<file path="config.mk">
export PLATFORM = asap7
export DESIGN_NAME = fft_stream_io
export DESIGN_NICKNAME = d
export VERILOG_FILES = /design/src/rtl/fft_stream_io.sv
export SDC_FILE = /design/constraint.sdc
export NUM_CORES = 1
export LEC_CHECK = 0
export BUFFER_PORTS_ARGS = -buffer_cell BUFx4_ASAP7_75t_R
export CORE_MARGIN = 1
export CORE_UTILIZATION = 49
export CORNER = TC
export DETAILED_ROUTE_END_ITERATION = 10
export GPL_TIMING_DRIVEN = 0
export HOLD_SLACK_MARGIN = 12.0
export PLACE_DENSITY = 0.79
export SYNTH_ARGS = -nofsm -noshare
export SYNTH_HDL_FRONTEND = slang
export SYNTH_SLANG_ARGS = --single-unit
</file>
<file path="constraint.sdc">
# times in ps, capacitances in fF
create_clock -name iCLK -period 270 [get_ports iCLK]
set_clock_uncertainty 5 [all_clocks]
set_input_delay 13.5 -clock iCLK [delete_from_list [all_inputs] [get_ports iCLK]]
set_output_delay 13.5 -clock iCLK [all_outputs]
set_load 1 [all_outputs]
</file>
<file path="src/rtl/fft_stream_io.sv">
// fft_stream_io
//   Streams one frame of N = 4*2^ADDR_W real samples into a four-bank FFT
//   core, pulses its start, waits for the core's done flag, then reads the
//   four banks back row by row and presents the results on a valid/ready
//   output stream in natural order (result k = bank k%4, address k>>2).
//
// Ports
//   iCLK, iRESET          clock (rising edge), async active-low reset
//   iS_VALID/iS_DATA      input sample stream; oS_READY high only in LOAD
//   oFFT_DATA/ADDR_WR/WE  combinational write path into the core banks
//   oFFT_ADDR_RD          common read address for the four banks
//   oFFT_START            one-cycle start pulse
//   iFFT_RDY              core done level (rising edge is acted upon)
//   iFFT_RE_0..3          bank read data, one cycle after the address
//   oM_VALID/DATA/LAST    output result stream, iM_READY backpressure
//   oBUSY                 high whenever not loading
module fft_stream_io #(
  parameter int ADDR_W = 9,
  parameter int DATA_W = 16
) (
  input  logic                     iCLK,
  input  logic                     iRESET,
  input  logic                     iS_VALID,
  input  logic signed [DATA_W-1:0] iS_DATA,
  output logic                     oS_READY,
  output logic [DATA_W-1:0]        oFFT_DATA,
  output logic [ADDR_W-1:0]        oFFT_ADDR_WR,
  output logic [3:0]               oFFT_WE,
  output logic [ADDR_W-1:0]        oFFT_ADDR_RD,
  output logic                     oFFT_START,
  input  logic                     iFFT_RDY,
  input  logic [DATA_W:0]          iFFT_RE_0,
  input  logic [DATA_W:0]          iFFT_RE_1,
  input  logic [DATA_W:0]          iFFT_RE_2,
  input  logic [DATA_W:0]          iFFT_RE_3,
  output logic                     oM_VALID,
  output logic [DATA_W:0]          oM_DATA,
  output logic                     oM_LAST,
  input  logic                     iM_READY,
  output logic                     oBUSY
);

  localparam int CNT_W = ADDR_W + 2;

  typedef enum logic [2:0] {
    S_LOAD,
    S_START,
    S_CALC,
    S_RD_ADDR,
    S_RD_CAP,
    S_SEND
  } state_e;

  state_e             state_q, state_d;
  logic [CNT_W-1:0]   in_cnt_q, in_cnt_d;
  logic [ADDR_W-1:0]  row_q, row_d;
  logic [1:0]         lane_q, lane_d;
  logic               rdy_q;
  logic [DATA_W:0]    buf_q [4];
  logic [DATA_W:0]    buf_d [4];

  logic               in_xfer;
  logic               last_word;
  logic [3:0]         we;

  assign in_xfer   = iS_VALID && (state_q == S_LOAD);
  assign last_word = (state_q == S_SEND) && (&row_q) && (lane_q == 2'd3);

  always_comb begin
    state_d  = state_q;
    in_cnt_d = in_cnt_q;
    row_d    = row_q;
    lane_d   = lane_q;
    buf_d    = buf_q;
    unique case (state_q)
      S_LOAD: begin
        if (in_xfer) begin
          in_cnt_d = in_cnt_q + 1'b1;
          if (&in_cnt_q) state_d = S_START;
        end
      end
      S_START: state_d = S_CALC;
      // rdy_q tracks the done flag every cycle, so a level that was already
      // high when CALC is entered does not look like an edge.
      S_CALC: begin
        if (iFFT_RDY && !rdy_q) state_d = S_RD_ADDR;
      end
      S_RD_ADDR: state_d = S_RD_CAP;
      S_RD_CAP: begin
        buf_d[0] = iFFT_RE_0;
        buf_d[1] = iFFT_RE_1;
        buf_d[2] = iFFT_RE_2;
        buf_d[3] = iFFT_RE_3;
        lane_d   = 2'd0;
        state_d  = S_SEND;
      end
      S_SEND: begin
        if (iM_READY) begin
          if (lane_q == 2'd3) begin
            if (last_word) begin
              row_d   = '0;
              state_d = S_LOAD;
            end else begin
              row_d   = row_q + 1'b1;
              state_d = S_RD_ADDR;
            end
          end else begin
            lane_d = lane_q + 1'b1;
          end
        end
      end
      default: state_d = S_LOAD;
    endcase
  end

  always_ff @(posedge iCLK or negedge iRESET) begin
    if (!iRESET) begin
      state_q  <= S_LOAD;
      in_cnt_q <= '0;
      row_q    <= '0;
      lane_q   <= '0;
      rdy_q    <= 1'b0;
      for (int unsigned i = 0; i < 4; i++) buf_q[i] <= '0;
    end else begin
      state_q  <= state_d;
      in_cnt_q <= in_cnt_d;
      row_q    <= row_d;
      lane_q   <= lane_d;
      rdy_q    <= iFFT_RDY;
      buf_q    <= buf_d;
    end
  end

  // Write enable is gated by reset so nothing reaches the banks while the
  // block is held in reset, even though the state already reads LOAD.
  always_comb begin
    we = '0;
    if (in_xfer && iRESET) we[in_cnt_q[1:0]] = 1'b1;
  end

  assign oS_READY     = (state_q == S_LOAD);
  assign oFFT_DATA    = iS_DATA;
  assign oFFT_ADDR_WR = in_cnt_q[CNT_W-1:2];
  assign oFFT_WE      = we;
  assign oFFT_ADDR_RD = row_q;
  assign oFFT_START   = (state_q == S_START);
  assign oM_VALID     = (state_q == S_SEND);
  assign oM_DATA      = buf_q[lane_q];
  assign oM_LAST      = last_word;
  assign oBUSY        = (state_q != S_LOAD);

endmodule

</file>
=== Word-level counts from Yosys, hierarchy flattened ===
Cells that the tools add are included.

* Register bits: 94
* Input port bits: 89
* Output and inout bits: 60
* Word-level logic and storage cells: 61

* Add/sub/neg operators: 3
* Order comparisons: 3
* Eq/ne operators: 12
* Mux-type cells: 17
* Bitwise operators: 1
* Reductions and logical operators: 16

{| class="wikitable"
|+ Operator list
! cell !! count
|-
| binary-select mux 17 bit (select 2 bit) || 1
|-
| two-way mux 17 bit || 2
|-
| case mux 3 bit (6 select lines) || 1
|-
| two-way mux 3 bit || 5
|-
| adder 11 x 1 -> 11 bit (second input constant) || 1
|-
| AND reduction 11 bit || 1
|-
| adder 9 x 1 -> 9 bit (second input constant) || 1
|-
| two-way mux 9 bit || 1
|-
| AND reduction 9 bit || 1
|-
| != test 2 x 1 -> 1 bit (second input constant) || 4
|-
| equality test 3 x 2 -> 1 bit (second input constant) || 2
|-
| equality test 3 bit (second input constant) || 2
|-
| logical AND 1 bit || 6
|-
| two-way mux 2 bit || 3
|-
| AND reduction 3 bit || 2
|-
| AND reduction 5 bit || 1
|-
| two-way mux 4 bit || 1
|-
| != test 2 bit (second input constant) || 2
|-
| case mux 2 bit (2 select lines) || 1
|-
| equality test 3 x 1 -> 1 bit (second input constant) || 1
|-
| greater-or-equal comparator 3 bit (second input constant) || 1
|-
| zero test 3 bit || 1
|-
| less-than comparator 2 x 3 -> 1 bit (second input constant) || 1
|-
| NOT 2 -> 3 bit || 1
|-
| 9 further kinds || 9
|}

=== Depth between registers and ports, before layout ===
Gate-level depths: netlist of run 1.

* Depth in word-level cells: 7
* Depth in mapped cells: 7
* Mapped depth without buffers: 5

=== Least setup slack after synthesis of run 1 ===
OpenSTA, ideal clock, no wires.

* Path type: register to register
* Start: register lane_q[0]
* End: register row_q[3], in the netlist oFFT_ADDR_RD[3]
* Library setup time: 24.9 ps
* Arrival time: 233.4 ps
* Required time: 240.1 ps
* Slack: 6.7 ps
* Stages on the path, launching flop included: 7
* Path buffers: 2
* Clock period less this slack: 263.3 ps
* Cell sequence: DFFASRHQNx1 > BUFx6f > OR2x2 > OR5x1 > BUFx3 > OR4x1 > XNOR2x1

* Longest elaborated chain between the ends: 3
* Elaborated cells on any way between the ends: 4
* Classes of those cells: 1 x eq/ne; 1 x mux; 2 x reduce/logical

{| class="wikitable"
|+ RTL lines
! item !! RTL line !! RTL
|-
| from (decl) || 57 || <nowiki>logic [1:0] lane_q, lane_d;</nowiki>
|-
| from (signal assigned) || 128 || <nowiki>lane_q <= lane_d;</nowiki>
|-
| equality test 2 bit * || 67, 99 ||
|-
| logical AND 1 bit || 67 || <nowiki>assign last_word = (state_q == S_SEND) && (&row_q) && (lane_q == 2'd3);</nowiki>
|-
| two-way mux 9 bit || 100 || <nowiki>if (last_word) begin</nowiki>
|-
| to (signal assigned) || 127 || <nowiki>row_q <= row_d;</nowiki>
|-
| to (decl) || 56 || <nowiki>logic [ADDR_W-1:0] row_q, row_d;</nowiki>
|}

Every way passes the cells marked *; elsewhere a longest branch is shown, timed or not.
A chain may end at the register's enable or synchronous reset.

=== Worst setup path after layout of run 1 ===
* Start: register lane_q[0]
* End: output oM_DATA[10]

* Longest elaborated chain between the ends: 4

{| class="wikitable"
|+ RTL lines
! item !! RTL line !! RTL
|-
| NOT 2 -> 3 bit (implied by the code) || 148 || <nowiki>assign oM_DATA = buf_q[lane_q];</nowiki>
|-
| binary-select mux 17 bit (select 2 bit) || 148 ||
|-
| two-way mux 17 bit (implied by the code) (2 in a row) || 148 ||
|-
| to (decl) || 37 || <nowiki>output logic [DATA_W:0] oM_DATA,</nowiki>
|}

Every way passes these cells. The select of a mux whose other input is x is not followed.

==> flow_summary.html, run 1 <==
<table>
<tr><th>Metric</th><th>Value</th></tr>
<tr><th colspan="2">Timing</th></tr>
<tr><td>Final Slew Violations</td><td>0</td></tr>
<tr><td>Final setup violating endpoints</td><td>30</td></tr>
<tr><td>Time the final worst path needs with I/O delays and setup</td><td>304 ps</td></tr>
<tr><td>Worst slew slack as a fraction of its limit</td><td>0.536</td></tr>
<tr><td>Ratio of final minimum period to clock period</td><td>1.13</td></tr>
<tr><td>Number of hold violations in the final report</td><td>0</td></tr>
<tr><td>Worst Slack Setup Final</td><td>-34.1 ps</td></tr>
<tr><td>Measured slew at the worst slew-check pin</td><td>148 ps</td></tr>
<tr><td>Unrepaired setup endpoints after global routing</td><td>true</td></tr>
<tr><td>Max Fclk</td><td>3.29 GHz</td></tr>
<tr><td>Worst hold slack across all endpoints</td><td>16.7 ps</td></tr>
<tr><th colspan="2">Clock network</th></tr>
<tr><td>CTS tree</td><td>done</td></tr>
<tr><td># clock sinks</td><td>94</td></tr>
<tr><td>Source-to-sink clock delay at the later pin of the worst-skew pair</td><td>roughly 66 ps</td></tr>
<tr><td>Maximum number of buffers from clock root to sink</td><td>2</td></tr>
<tr><td>Clock transition at path regs</td><td>28 ps</td></tr>
<tr><td>Number of buffers created by CTS</td><td>9</td></tr>
<tr><td>H-tree levels</td><td>3</td></tr>
<tr><td>Cell at the root of the clock tree</td><td>BUFx4_ASAP7_75t_R</td></tr>
<tr><th colspan="2">Synth</th></tr>
<tr><td>Library cell occupying the most area in the post-synthesis netlist</td><td>DFFASRHQNx1_ASAP7_75t_R</td></tr>
<tr><td>Flop and latch count out of synthesis</td><td>94</td></tr>
<tr><td>Top cells by area, synth</td><td>DFFASRHQNx1_ASAP7_75t_R 50%, AO21x1_ASAP7_75t_R 12%, NOR2x1_ASAP7_75t_R 6.7%, BUFx2_ASAP7_75t_R 5.3%, AND2x2_ASAP7_75t_R 5.0%</td></tr>
<tr><td>Average cell area after synthesis</td><td>approximately 0.14 sq um</td></tr>
<tr><td>Area share of the largest cell type after synthesis</td><td>0.497</td></tr>
<tr><td>Async set-reset flop share out of synthesis</td><td>1.00</td></tr>
<tr><td>Register area share after synthesis</td><td>0.497</td></tr>
<tr><td>Count of cell types in the netlist</td><td>23</td></tr>
<tr><td>Top FF cell, synth</td><td>DFFASRHQNx1_ASAP7_75t_R</td></tr>
<tr><td>Mapped Cells</td><td>slightly above 500</td></tr>
<tr><td>Netlist area before placement</td><td>between 70 and 80 sq um</td></tr>
<tr><td>Synth Warn #</td><td>1</td></tr>
<tr><th colspan="2">Critical path</th></tr>
<tr><td>Critical path data required time</td><td>252 ps</td></tr>
<tr><td>Slowest library cell on the worst path</td><td>DFFASRHQNx1_ASAP7_75t_R</td></tr>
<tr><td>Crit Path Category</td><td>flip-flop to output pin</td></tr>
<tr><td>Max FO, Critical Path</td><td>10</td></tr>
<tr><td>Delay-heaviest family, CP</td><td>buffers and inverters</td></tr>
<tr><td>Endpoint kind of the worst setup timing path</td><td>output pin</td></tr>
<tr><td>Worst path cell trace</td><td>BUFx6f -&gt; BUFx2 -&gt; OA211x2 -&gt; AO21x1 -&gt; BUFx4</td></tr>
<tr><td>Reg2reg path depth</td><td>6</td></tr>
<tr><td>Bufs and invs on worst path</td><td>3</td></tr>
<tr><td>Type of origin of the critical path</td><td>flip-flop</td></tr>
<tr><td>Delay of the slowest cell on the worst path</td><td>66 ps</td></tr>
<tr><td>Slack of the worst reg-to-reg path</td><td>-14 ps</td></tr>
<tr><td>Critical path arrival</td><td>about 290 ps</td></tr>
<tr><td>Critical R2R Launch</td><td>lane_q[0]</td></tr>
<tr><td>Capture point of the worst reg-to-reg path</td><td>oFFT_ADDR_RD[6]</td></tr>
<tr><th colspan="2">Route</th></tr>
<tr><td>Post-route DRC violation count</td><td>0</td></tr>
<tr><td>Via/cell ratio</td><td>~6.0</td></tr>
<tr><td>Routed wire length</td><td>1.89 mm</td></tr>
<tr><td>Vias after detailed routing</td><td>6313</td></tr>
<tr><td>1st-pass router iterations</td><td>4</td></tr>
<tr><td>Post-route ant nets</td><td>0</td></tr>
<tr><td>Routed length per placed instance</td><td>between 1.5 and 2 um</td></tr>
<tr><td>Iter 0 DRT Violations</td><td>136</td></tr>
<tr><th colspan="2">GRT</th></tr>
<tr><td>GRT Overall Usage</td><td>0.119</td></tr>
<tr><td>Remaining global-route overflow</td><td>0</td></tr>
<tr><td>Vias in the first global route</td><td>6383</td></tr>
<tr><td>Largest net degree at the start of global routing</td><td>80</td></tr>
<tr><td>Wire length of the first global-routing pass</td><td>3.00 mm</td></tr>
<tr><th colspan="2">Status</th></tr>
<tr><td>Violated checks</td><td>setup timing</td></tr>
<tr><td>Result of the run</td><td>finished with violations</td></tr>
<tr><th colspan="2">Placement</th></tr>
<tr><td>Final weighted congestion in routability-driven placement</td><td>between 0.5 and 0.6</td></tr>
<tr><td># placed instances</td><td>just over 800</td></tr>
<tr><td>Number of input and output port buffers inserted</td><td>132</td></tr>
<tr><td>Detailed placement HPWL</td><td>around 1.2 mm</td></tr>
<tr><td>Cell area reported after detailed placement</td><td>91.9 sq um</td></tr>
<tr><th colspan="2">Min path</th></tr>
<tr><td>Path type of the worst min-delay path</td><td>input pin to flip-flop</td></tr>
<tr><td>Hold path endpoint</td><td>in_cnt_q[8]</td></tr>
<tr><td>Hold_sp</td><td>iS_VALID</td></tr>
<tr><td>Depth of the worst hold-timing path</td><td>5</td></tr>
<tr><th colspan="2">Layout</th></tr>
<tr><td>Inserted Diodes</td><td>0</td></tr>
<tr><td>Layout Area Growth over Synthesis</td><td>54.0%</td></tr>
<tr><td>Commonest cells after routing, fill and taps aside</td><td>219 x BUFx2_ASAP7_75t_R, 134 x BUFx4_ASAP7_75t_R, 102 x AO21x1_ASAP7_75t_R</td></tr>
<tr><td>Final net count</td><td>1047</td></tr>
<tr><td>Post-route insts no fill</td><td>1051</td></tr>
<tr><td>Final design area excluding fillers</td><td>110 sq um</td></tr>
<tr><td>Commonest non-fill, non-tap cell in the layout</td><td>BUFx2_ASAP7_75t_R</td></tr>
<tr><td>Fraction of final layout cells sized beyond drive strength 1</td><td>0.515</td></tr>
<tr><th colspan="2">Power</th></tr>
<tr><td>Power Dens Cells</td><td>20100 mW/mm^2</td></tr>
<tr><td>Pleak</td><td>89.5 nW</td></tr>
<tr><td>IR Drop Worst-Case VDD</td><td>6.37 mV</td></tr>
<tr><td>Power Total</td><td>approximately 2.2 mW</td></tr>
<tr><th colspan="2">Floorplanning</th></tr>
<tr><td>Area of the die</td><td>about 200 sq um</td></tr>
<tr><td>Top-level I/O count</td><td>149</td></tr>
<tr><td>Num rows</td><td>between 40 and 50</td></tr>
<tr><td>Width of the chip</td><td>14.1 um</td></tr>
<tr><td>Placeable core area</td><td>143 sq um</td></tr>
<tr><td>Starting Density</td><td>0.502</td></tr>
<tr><td>Die Span Y</td><td>~14 um</td></tr>
<tr><th colspan="2">Run</th></tr>
<tr><td>Max-cap viol count</td><td>0</td></tr>
</table>
==> power by group <==
part / switching, mW / total (mW) / internal (mW)
Sequential: 0.103 / 0.717 / 0.614
Clock: 0.134 / 0.260 / 0.125
Combinational: 0.542 / 1.24 / 0.701
Total: 0.779 / 2.22 / 1.44
==> through the flow <==
stage	TNS (ps)	util	setup WS (ps)
after CTS	-531	0.759	-31.2
after global placement	-131	0.642	-16.0
after global routing	-857	0.772	-42.9
final	-627	0.772	-34.1
after detailed placement	-231	0.642	-18.5
after floorplan	0	-	6.71
==> per-layer routing <==
metal / up-vias / GRT usage / routed length, um
M1: 2415 / - / -
M2: 3334 / 0.244 / 601
M3: 471 / 0.258 / 996
M4: 93 / 0.0310 / 207
M5: 0 / 0.0458 / 85
M6: 0 / 0 / 0
M7: - / 0 / 0
==> cell type report <==
cell class | count | area (sq um)
Sequential cell | 94 | 35.6
Fill cell | 643 | 32.6
Timing Repair Buffer | 336 | 29.2
Multi-Input combinational cell | 303 | 29.2
Buffer | 57 | 4.99
Tie cell | 94 | 4.11
Inverter | 63 | 2.87
Tap cell | 88 | 2.57
Clock buffer | 15 | 1.82
Clock inverter | 1 | 0.102
==> how the worst max path moves through the flow <==
stage	startpoint	end	slack (ps)	depth (start not counted)
3_5_place_dp	lane_q[1]	oM_DATA[10]	-19	6
3_3_place_gp	lane_q[1]	oM_DATA[10]	-16	6
6_report	lane_q[0]	oM_DATA[10]	-34	5
4_1_cts	lane_q[0]	oM_DATA[10]	-31	5
2_1_floorplan	lane_q[0]	oFFT_ADDR_RD[3]	7	6
5_1_grt	lane_q[0]	oM_DATA[10]	-43	6
==> kinds of logic after synthesis <==
family,after synthesis,share of synthesized area
compound gates,133,0.175
xor+xnor,16,0.0370
buf+inv,120,0.0982
flops,94,0.497
other cells,1,0.000610
simple gates,154,0.192
==> sequential cells by signal, indices dropped and copies added (netlist names) <==
register and cells:
buf_q 68, oFFT_ADDR_RD 9, rdy_q 1, state_q 3, lane_q 2, in_cnt_q 11
==> worst reg2reg max path, delay by kind of cell, from the launching register on <==
family	cells	stage delay [ps]
flops	1	66
buf+inv	2	52
simple gates	3	125
xor+xnor	1	16
==> Yosys cell counts (2+ instances only) <==
cell / count
OAI21x1_ASAP7_75t_R: 5
OR2x2_ASAP7_75t_R: 3
BUFx3_ASAP7_75t_R: 4
NAND2x1_ASAP7_75t_R: 20
AO21x1_ASAP7_75t_R: 102
INVx1_ASAP7_75t_R: 63
OA211x2_ASAP7_75t_R: 19
AND3x1_ASAP7_75t_R: 8
DFFASRHQNx1_ASAP7_75t_R: 94
OR3x1_ASAP7_75t_R: 10
OR5x1_ASAP7_75t_R: 2
OR4x1_ASAP7_75t_R: 10
OA21x2_ASAP7_75t_R: 6
NOR2x1_ASAP7_75t_R: 55
BUFx2_ASAP7_75t_R: 52
AND4x1_ASAP7_75t_R: 4
AND2x2_ASAP7_75t_R: 41
XNOR2x2_ASAP7_75t_R: 10
XNOR2x1_ASAP7_75t_R: 6
==> repair_timing <==
item / CTS / global route
hold endpoints to repair: 170 / 9
gates cloned: 1 / 0
setup buffers: 14 / 8
hold buffers: 173 / 9
pin swaps: 6 / 8
setup endpoints to repair: 54 / 73
(Power assumes the default switching activity.)
==> inputs of run 2 (changes only) <==
--- a/config.mk
+++ b/config.mk
@@ -12,7 +12,7 @@
 export DETAILED_ROUTE_END_ITERATION = 10
 export GPL_TIMING_DRIVEN = 0
 export HOLD_SLACK_MARGIN = 12.0
-export PLACE_DENSITY = 0.79
+export PLACE_DENSITY = 0.86
 export SYNTH_ARGS = -nofsm -noshare
 export SYNTH_HDL_FRONTEND = slang
 export SYNTH_SLANG_ARGS = --single-unit
==> run 2 against run 1 <==
Against the previous run: the run still ends with setup timing unresolved; global-route usage grew 0.087 points; non-clock buffer count grew 2; setup slack gained 4.4 ps; flip-flop and latch count is the same; register-to-register slack gained 3 ps; combinational power is essentially flat; critical path depth grew 1; utilization shrank 0.21 points; final cell count is essentially flat; routed wire length grew 5.0%; clock power shrank 11%; critical path type unchanged.
==> flow_summary.html, run 2 (synthesis gave the netlist of run 1 again) <==
<table>
<tr><th>Metric</th><th>Value</th></tr>
<tr><th colspan="2">GRT</th></tr>
<tr><td>Vias in the first global route</td><td>6264 (-1.9%)</td></tr>
<tr><td>Remaining global-route overflow</td><td>0 (unchanged)</td></tr>
<tr><td>Largest net degree at the start of global routing</td><td>52 (-35%)</td></tr>
<tr><td>GRT Overall Usage</td><td>0.120 (+0.000871)</td></tr>
<tr><td>Wire length of the first global-routing pass</td><td>3.02 mm (+0.67%)</td></tr>
<tr><th colspan="2">Critical path</th></tr>
<tr><td>Critical path data required time</td><td>252 ps (about the same)</td></tr>
<tr><td>Reg2reg path depth</td><td>6 (unchanged)</td></tr>
<tr><td>Critical path arrival</td><td>281 ps (-4 ps)</td></tr>
<tr><td>Capture point of the worst reg-to-reg path</td><td>oFFT_ADDR_RD[3]</td></tr>
<tr><td>Endpoint kind of the worst setup timing path</td><td>output pin</td></tr>
<tr><td>Crit Path Category</td><td>flip-flop to output pin</td></tr>
<tr><td>Slack of the worst reg-to-reg path</td><td>-11 ps (+3 ps)</td></tr>
<tr><td>Type of origin of the critical path</td><td>flip-flop</td></tr>
<tr><td>Critical R2R Launch</td><td>lane_q[0]</td></tr>
<tr><td>Max FO, Critical Path</td><td>10 (unchanged)</td></tr>
<tr><th colspan="2">Route</th></tr>
<tr><td>Routed wire length</td><td>1.99 mm (+5.0%)</td></tr>
<tr><td>Routed length per placed instance</td><td>1.89 um (+4.9%)</td></tr>
<tr><td>1st-pass router iterations</td><td>4 (unchanged)</td></tr>
<tr><td>Via/cell ratio</td><td>6.27 (+4.4%)</td></tr>
<tr><td>Iter 0 DRT Violations</td><td>171 (+26%)</td></tr>
<tr><td>Post-route ant nets</td><td>0 (unchanged)</td></tr>
<tr><td>Post-route DRC violation count</td><td>0 (unchanged)</td></tr>
<tr><td>Vias after detailed routing</td><td>6597 (+4.5%)</td></tr>
<tr><th colspan="2">Clock network</th></tr>
<tr><td>Number of buffers created by CTS</td><td>9 (unchanged)</td></tr>
<tr><td>Cell at the root of the clock tree</td><td>BUFx4_ASAP7_75t_R</td></tr>
<tr><td>Maximum number of buffers from clock root to sink</td><td>2 (unchanged)</td></tr>
<tr><td># clock sinks</td><td>94 (unchanged)</td></tr>
<tr><td>Clock transition at path regs</td><td>28 ps (about the same)</td></tr>
<tr><td>H-tree levels</td><td>3 (unchanged)</td></tr>
<tr><td>Source-to-sink clock delay at the later pin of the worst-skew pair</td><td>65 ps (about the same)</td></tr>
<tr><td>CTS tree</td><td>done</td></tr>
<tr><th colspan="2">Min path</th></tr>
<tr><td>Hold path endpoint</td><td>buf_q[31]</td></tr>
<tr><td>Path type of the worst min-delay path</td><td>input pin to flip-flop</td></tr>
<tr><td>Hold_sp</td><td>iFFT_RE_2[14]</td></tr>
<tr><td>Depth of the worst hold-timing path</td><td>5 (unchanged)</td></tr>
<tr><th colspan="2">Layout</th></tr>
<tr><td>Biggest register</td><td>buf_q</td></tr>
<tr><td>Post-route insts no fill</td><td>1052 (+0.095%)</td></tr>
<tr><td>Fraction of final layout cells sized beyond drive strength 1</td><td>0.516 (about the same)</td></tr>
<tr><td>Storage cell area</td><td>35.6 sq um (unchanged)</td></tr>
<tr><td>Commonest non-fill, non-tap cell in the layout</td><td>BUFx2_ASAP7_75t_R</td></tr>
<tr><td>Layout Area Growth over Synthesis</td><td>53.6%</td></tr>
<tr><td>Max FFs per register</td><td>68 (unchanged)</td></tr>
<tr><td>Final net count</td><td>1049 (+0.19%)</td></tr>
<tr><td>Multi-input gate area in the final layout</td><td>29.2 sq um (unchanged)</td></tr>
<tr><td>Fill cell instance count of the final layout</td><td>569 (-12%)</td></tr>
<tr><td>Inserted Diodes</td><td>0 (unchanged)</td></tr>
<tr><td>Commonest cells after routing, fill and taps aside</td><td>216 x BUFx2_ASAP7_75t_R, 133 x BUFx4_ASAP7_75t_R, 102 x AO21x1_ASAP7_75t_R</td></tr>
<tr><th colspan="2">Timing</th></tr>
<tr><td>Final Slew Violations</td><td>0 (unchanged)</td></tr>
<tr><td>Measured slew at the worst slew-check pin</td><td>220 ps (+71.6 ps)</td></tr>
<tr><td>Number of hold violations in the final report</td><td>0 (unchanged)</td></tr>
<tr><td>Ratio of final minimum period to clock period</td><td>1.11 (-0.0162)</td></tr>
<tr><td>Time the final worst path needs with I/O delays and setup</td><td>300 ps (-4.38 ps)</td></tr>
<tr><td>Max Fclk</td><td>3.34 GHz (+1.5%)</td></tr>
<tr><td>Total negative slack</td><td>-490 ps (+138 ps)</td></tr>
<tr><td>Worst Slack Setup Final</td><td>-29.8 ps (+4.38 ps)</td></tr>
<tr><td>Final setup violating endpoints</td><td>25 (-17%)</td></tr>
<tr><td>Worst slew slack as a fraction of its limit</td><td>0.313 (-0.224)</td></tr>
<tr><td>Unrepaired setup endpoints after global routing</td><td>true</td></tr>
<tr><th colspan="2">Floorplanning</th></tr>
<tr><td>Die Span Y</td><td>14.1 um (unchanged)</td></tr>
<tr><td>Area of the die</td><td>199 sq um (unchanged)</td></tr>
<tr><td>Placeable core area</td><td>143 sq um (unchanged)</td></tr>
<tr><td>Num rows</td><td>44 (unchanged)</td></tr>
<tr><td>Width of the chip</td><td>14.1 um (unchanged)</td></tr>
<tr><td>Top-level I/O count</td><td>149 (unchanged)</td></tr>
<tr><td>Starting Density</td><td>0.502 (unchanged)</td></tr>
<tr><th colspan="2">Power</th></tr>
<tr><td>Pleak</td><td>89.2 nW (-0.37%)</td></tr>
<tr><td>Power Dens Cells</td><td>20000 mW/mm^2 (-0.59%)</td></tr>
<tr><td>Power Total</td><td>2.20 mW (-0.86%)</td></tr>
<tr><td>IR Drop Worst-Case VDD</td><td>6.01 mV (-5.7%)</td></tr>
<tr><th colspan="2">Status</th></tr>
<tr><td>Result of the run</td><td>finished with violations</td></tr>
<tr><td>Violated checks</td><td>setup timing</td></tr>
<tr><th colspan="2">Placement</th></tr>
<tr><td># placed instances</td><td>831 (unchanged)</td></tr>
<tr><td>Final weighted congestion in routability-driven placement</td><td>0.583 (+6.7%)</td></tr>
<tr><td>Detailed placement HPWL</td><td>1.25 mm (+1.6%)</td></tr>
<tr><td>Number of input and output port buffers inserted</td><td>132 (unchanged)</td></tr>
<tr><th colspan="2">Run</th></tr>
<tr><td>Max-cap viol count</td><td>0 (unchanged)</td></tr>
</table>
[run 2: layout make-up]
class                   instances  share of cell area
clock buffers                  12              0.0124
well taps                      88              0.0233
plain buffers                  56              0.0450
repair buffers                339               0.266
flip-flops and latches         94               0.323
inverters                      63              0.0262
clock inverters                 3             0.00198
multi-input cells             303               0.265
tie cells                      94              0.0373
[run 2: critical path: stages, from the launching register on]
cell,delay (ps)
DFFASRHQNx1_ASAP7_75t_R,63
BUFx6f_ASAP7_75t_R,25
BUFx6f_ASAP7_75t_R,24
NAND2x1_ASAP7_75t_R,10
OA211x2_ASAP7_75t_R,36
AO21x1_ASAP7_75t_R,25
BUFx4_ASAP7_75t_R,27
[run 2: timing repair]
item                                   4_1_cts  5_1_grt
pin swaps                                    4        6
endpoints found under the hold margin      169       10
setup endpoints to repair                   53       77
hold buffers                               173       10
setup buffers                               15        8
gates cloned                                 1        0
resized for setup                           39       16
[run 2: stage by stage]
step                setup WS, ps  hold WS, ps   util  instance area, sq um
global route               -35.0         14.9  0.770                   110
floorplan                   6.71        -12.7      -                  75.8
global placement           -15.7         21.7  0.642                  91.9
CTS                        -26.5         2.65  0.758                   108
finish                     -29.8         16.8  0.770                   110
detailed placement         -15.0         21.9  0.642                  91.9
[run 2: power breakdown]
part           total [mW]  switching, mW  internal, mW
logic                1.25          0.554         0.696
clock network       0.231          0.135        0.0962
registers           0.720          0.106         0.614
[run 2: how the worst max path moves through the flow]
stage	start	end	slack, ps	cells after the start
final	lane_q[0]	oM_DATA[6]	-30	6
after global routing	lane_q[0]	oM_DATA[14]	-35	6
after CTS	lane_q[0]	oM_DATA[6]	-26	6
after detailed placement	lane_q[1]	oM_DATA[14]	-15	6
after global placement	lane_q[1]	oM_DATA[13]	-16	6
after floorplan	lane_q[0]	oFFT_ADDR_RD[3]	7	6
[run 2: routing by layer]
metal,up-vias,track usage,wire length (um)
M1,2421,-,-
M2,3412,0.254,587
M3,643,0.256,1010
M4,121,0.0297,268
M5,0,0.0454,114
M6,0,0,0
M7,-,0,0
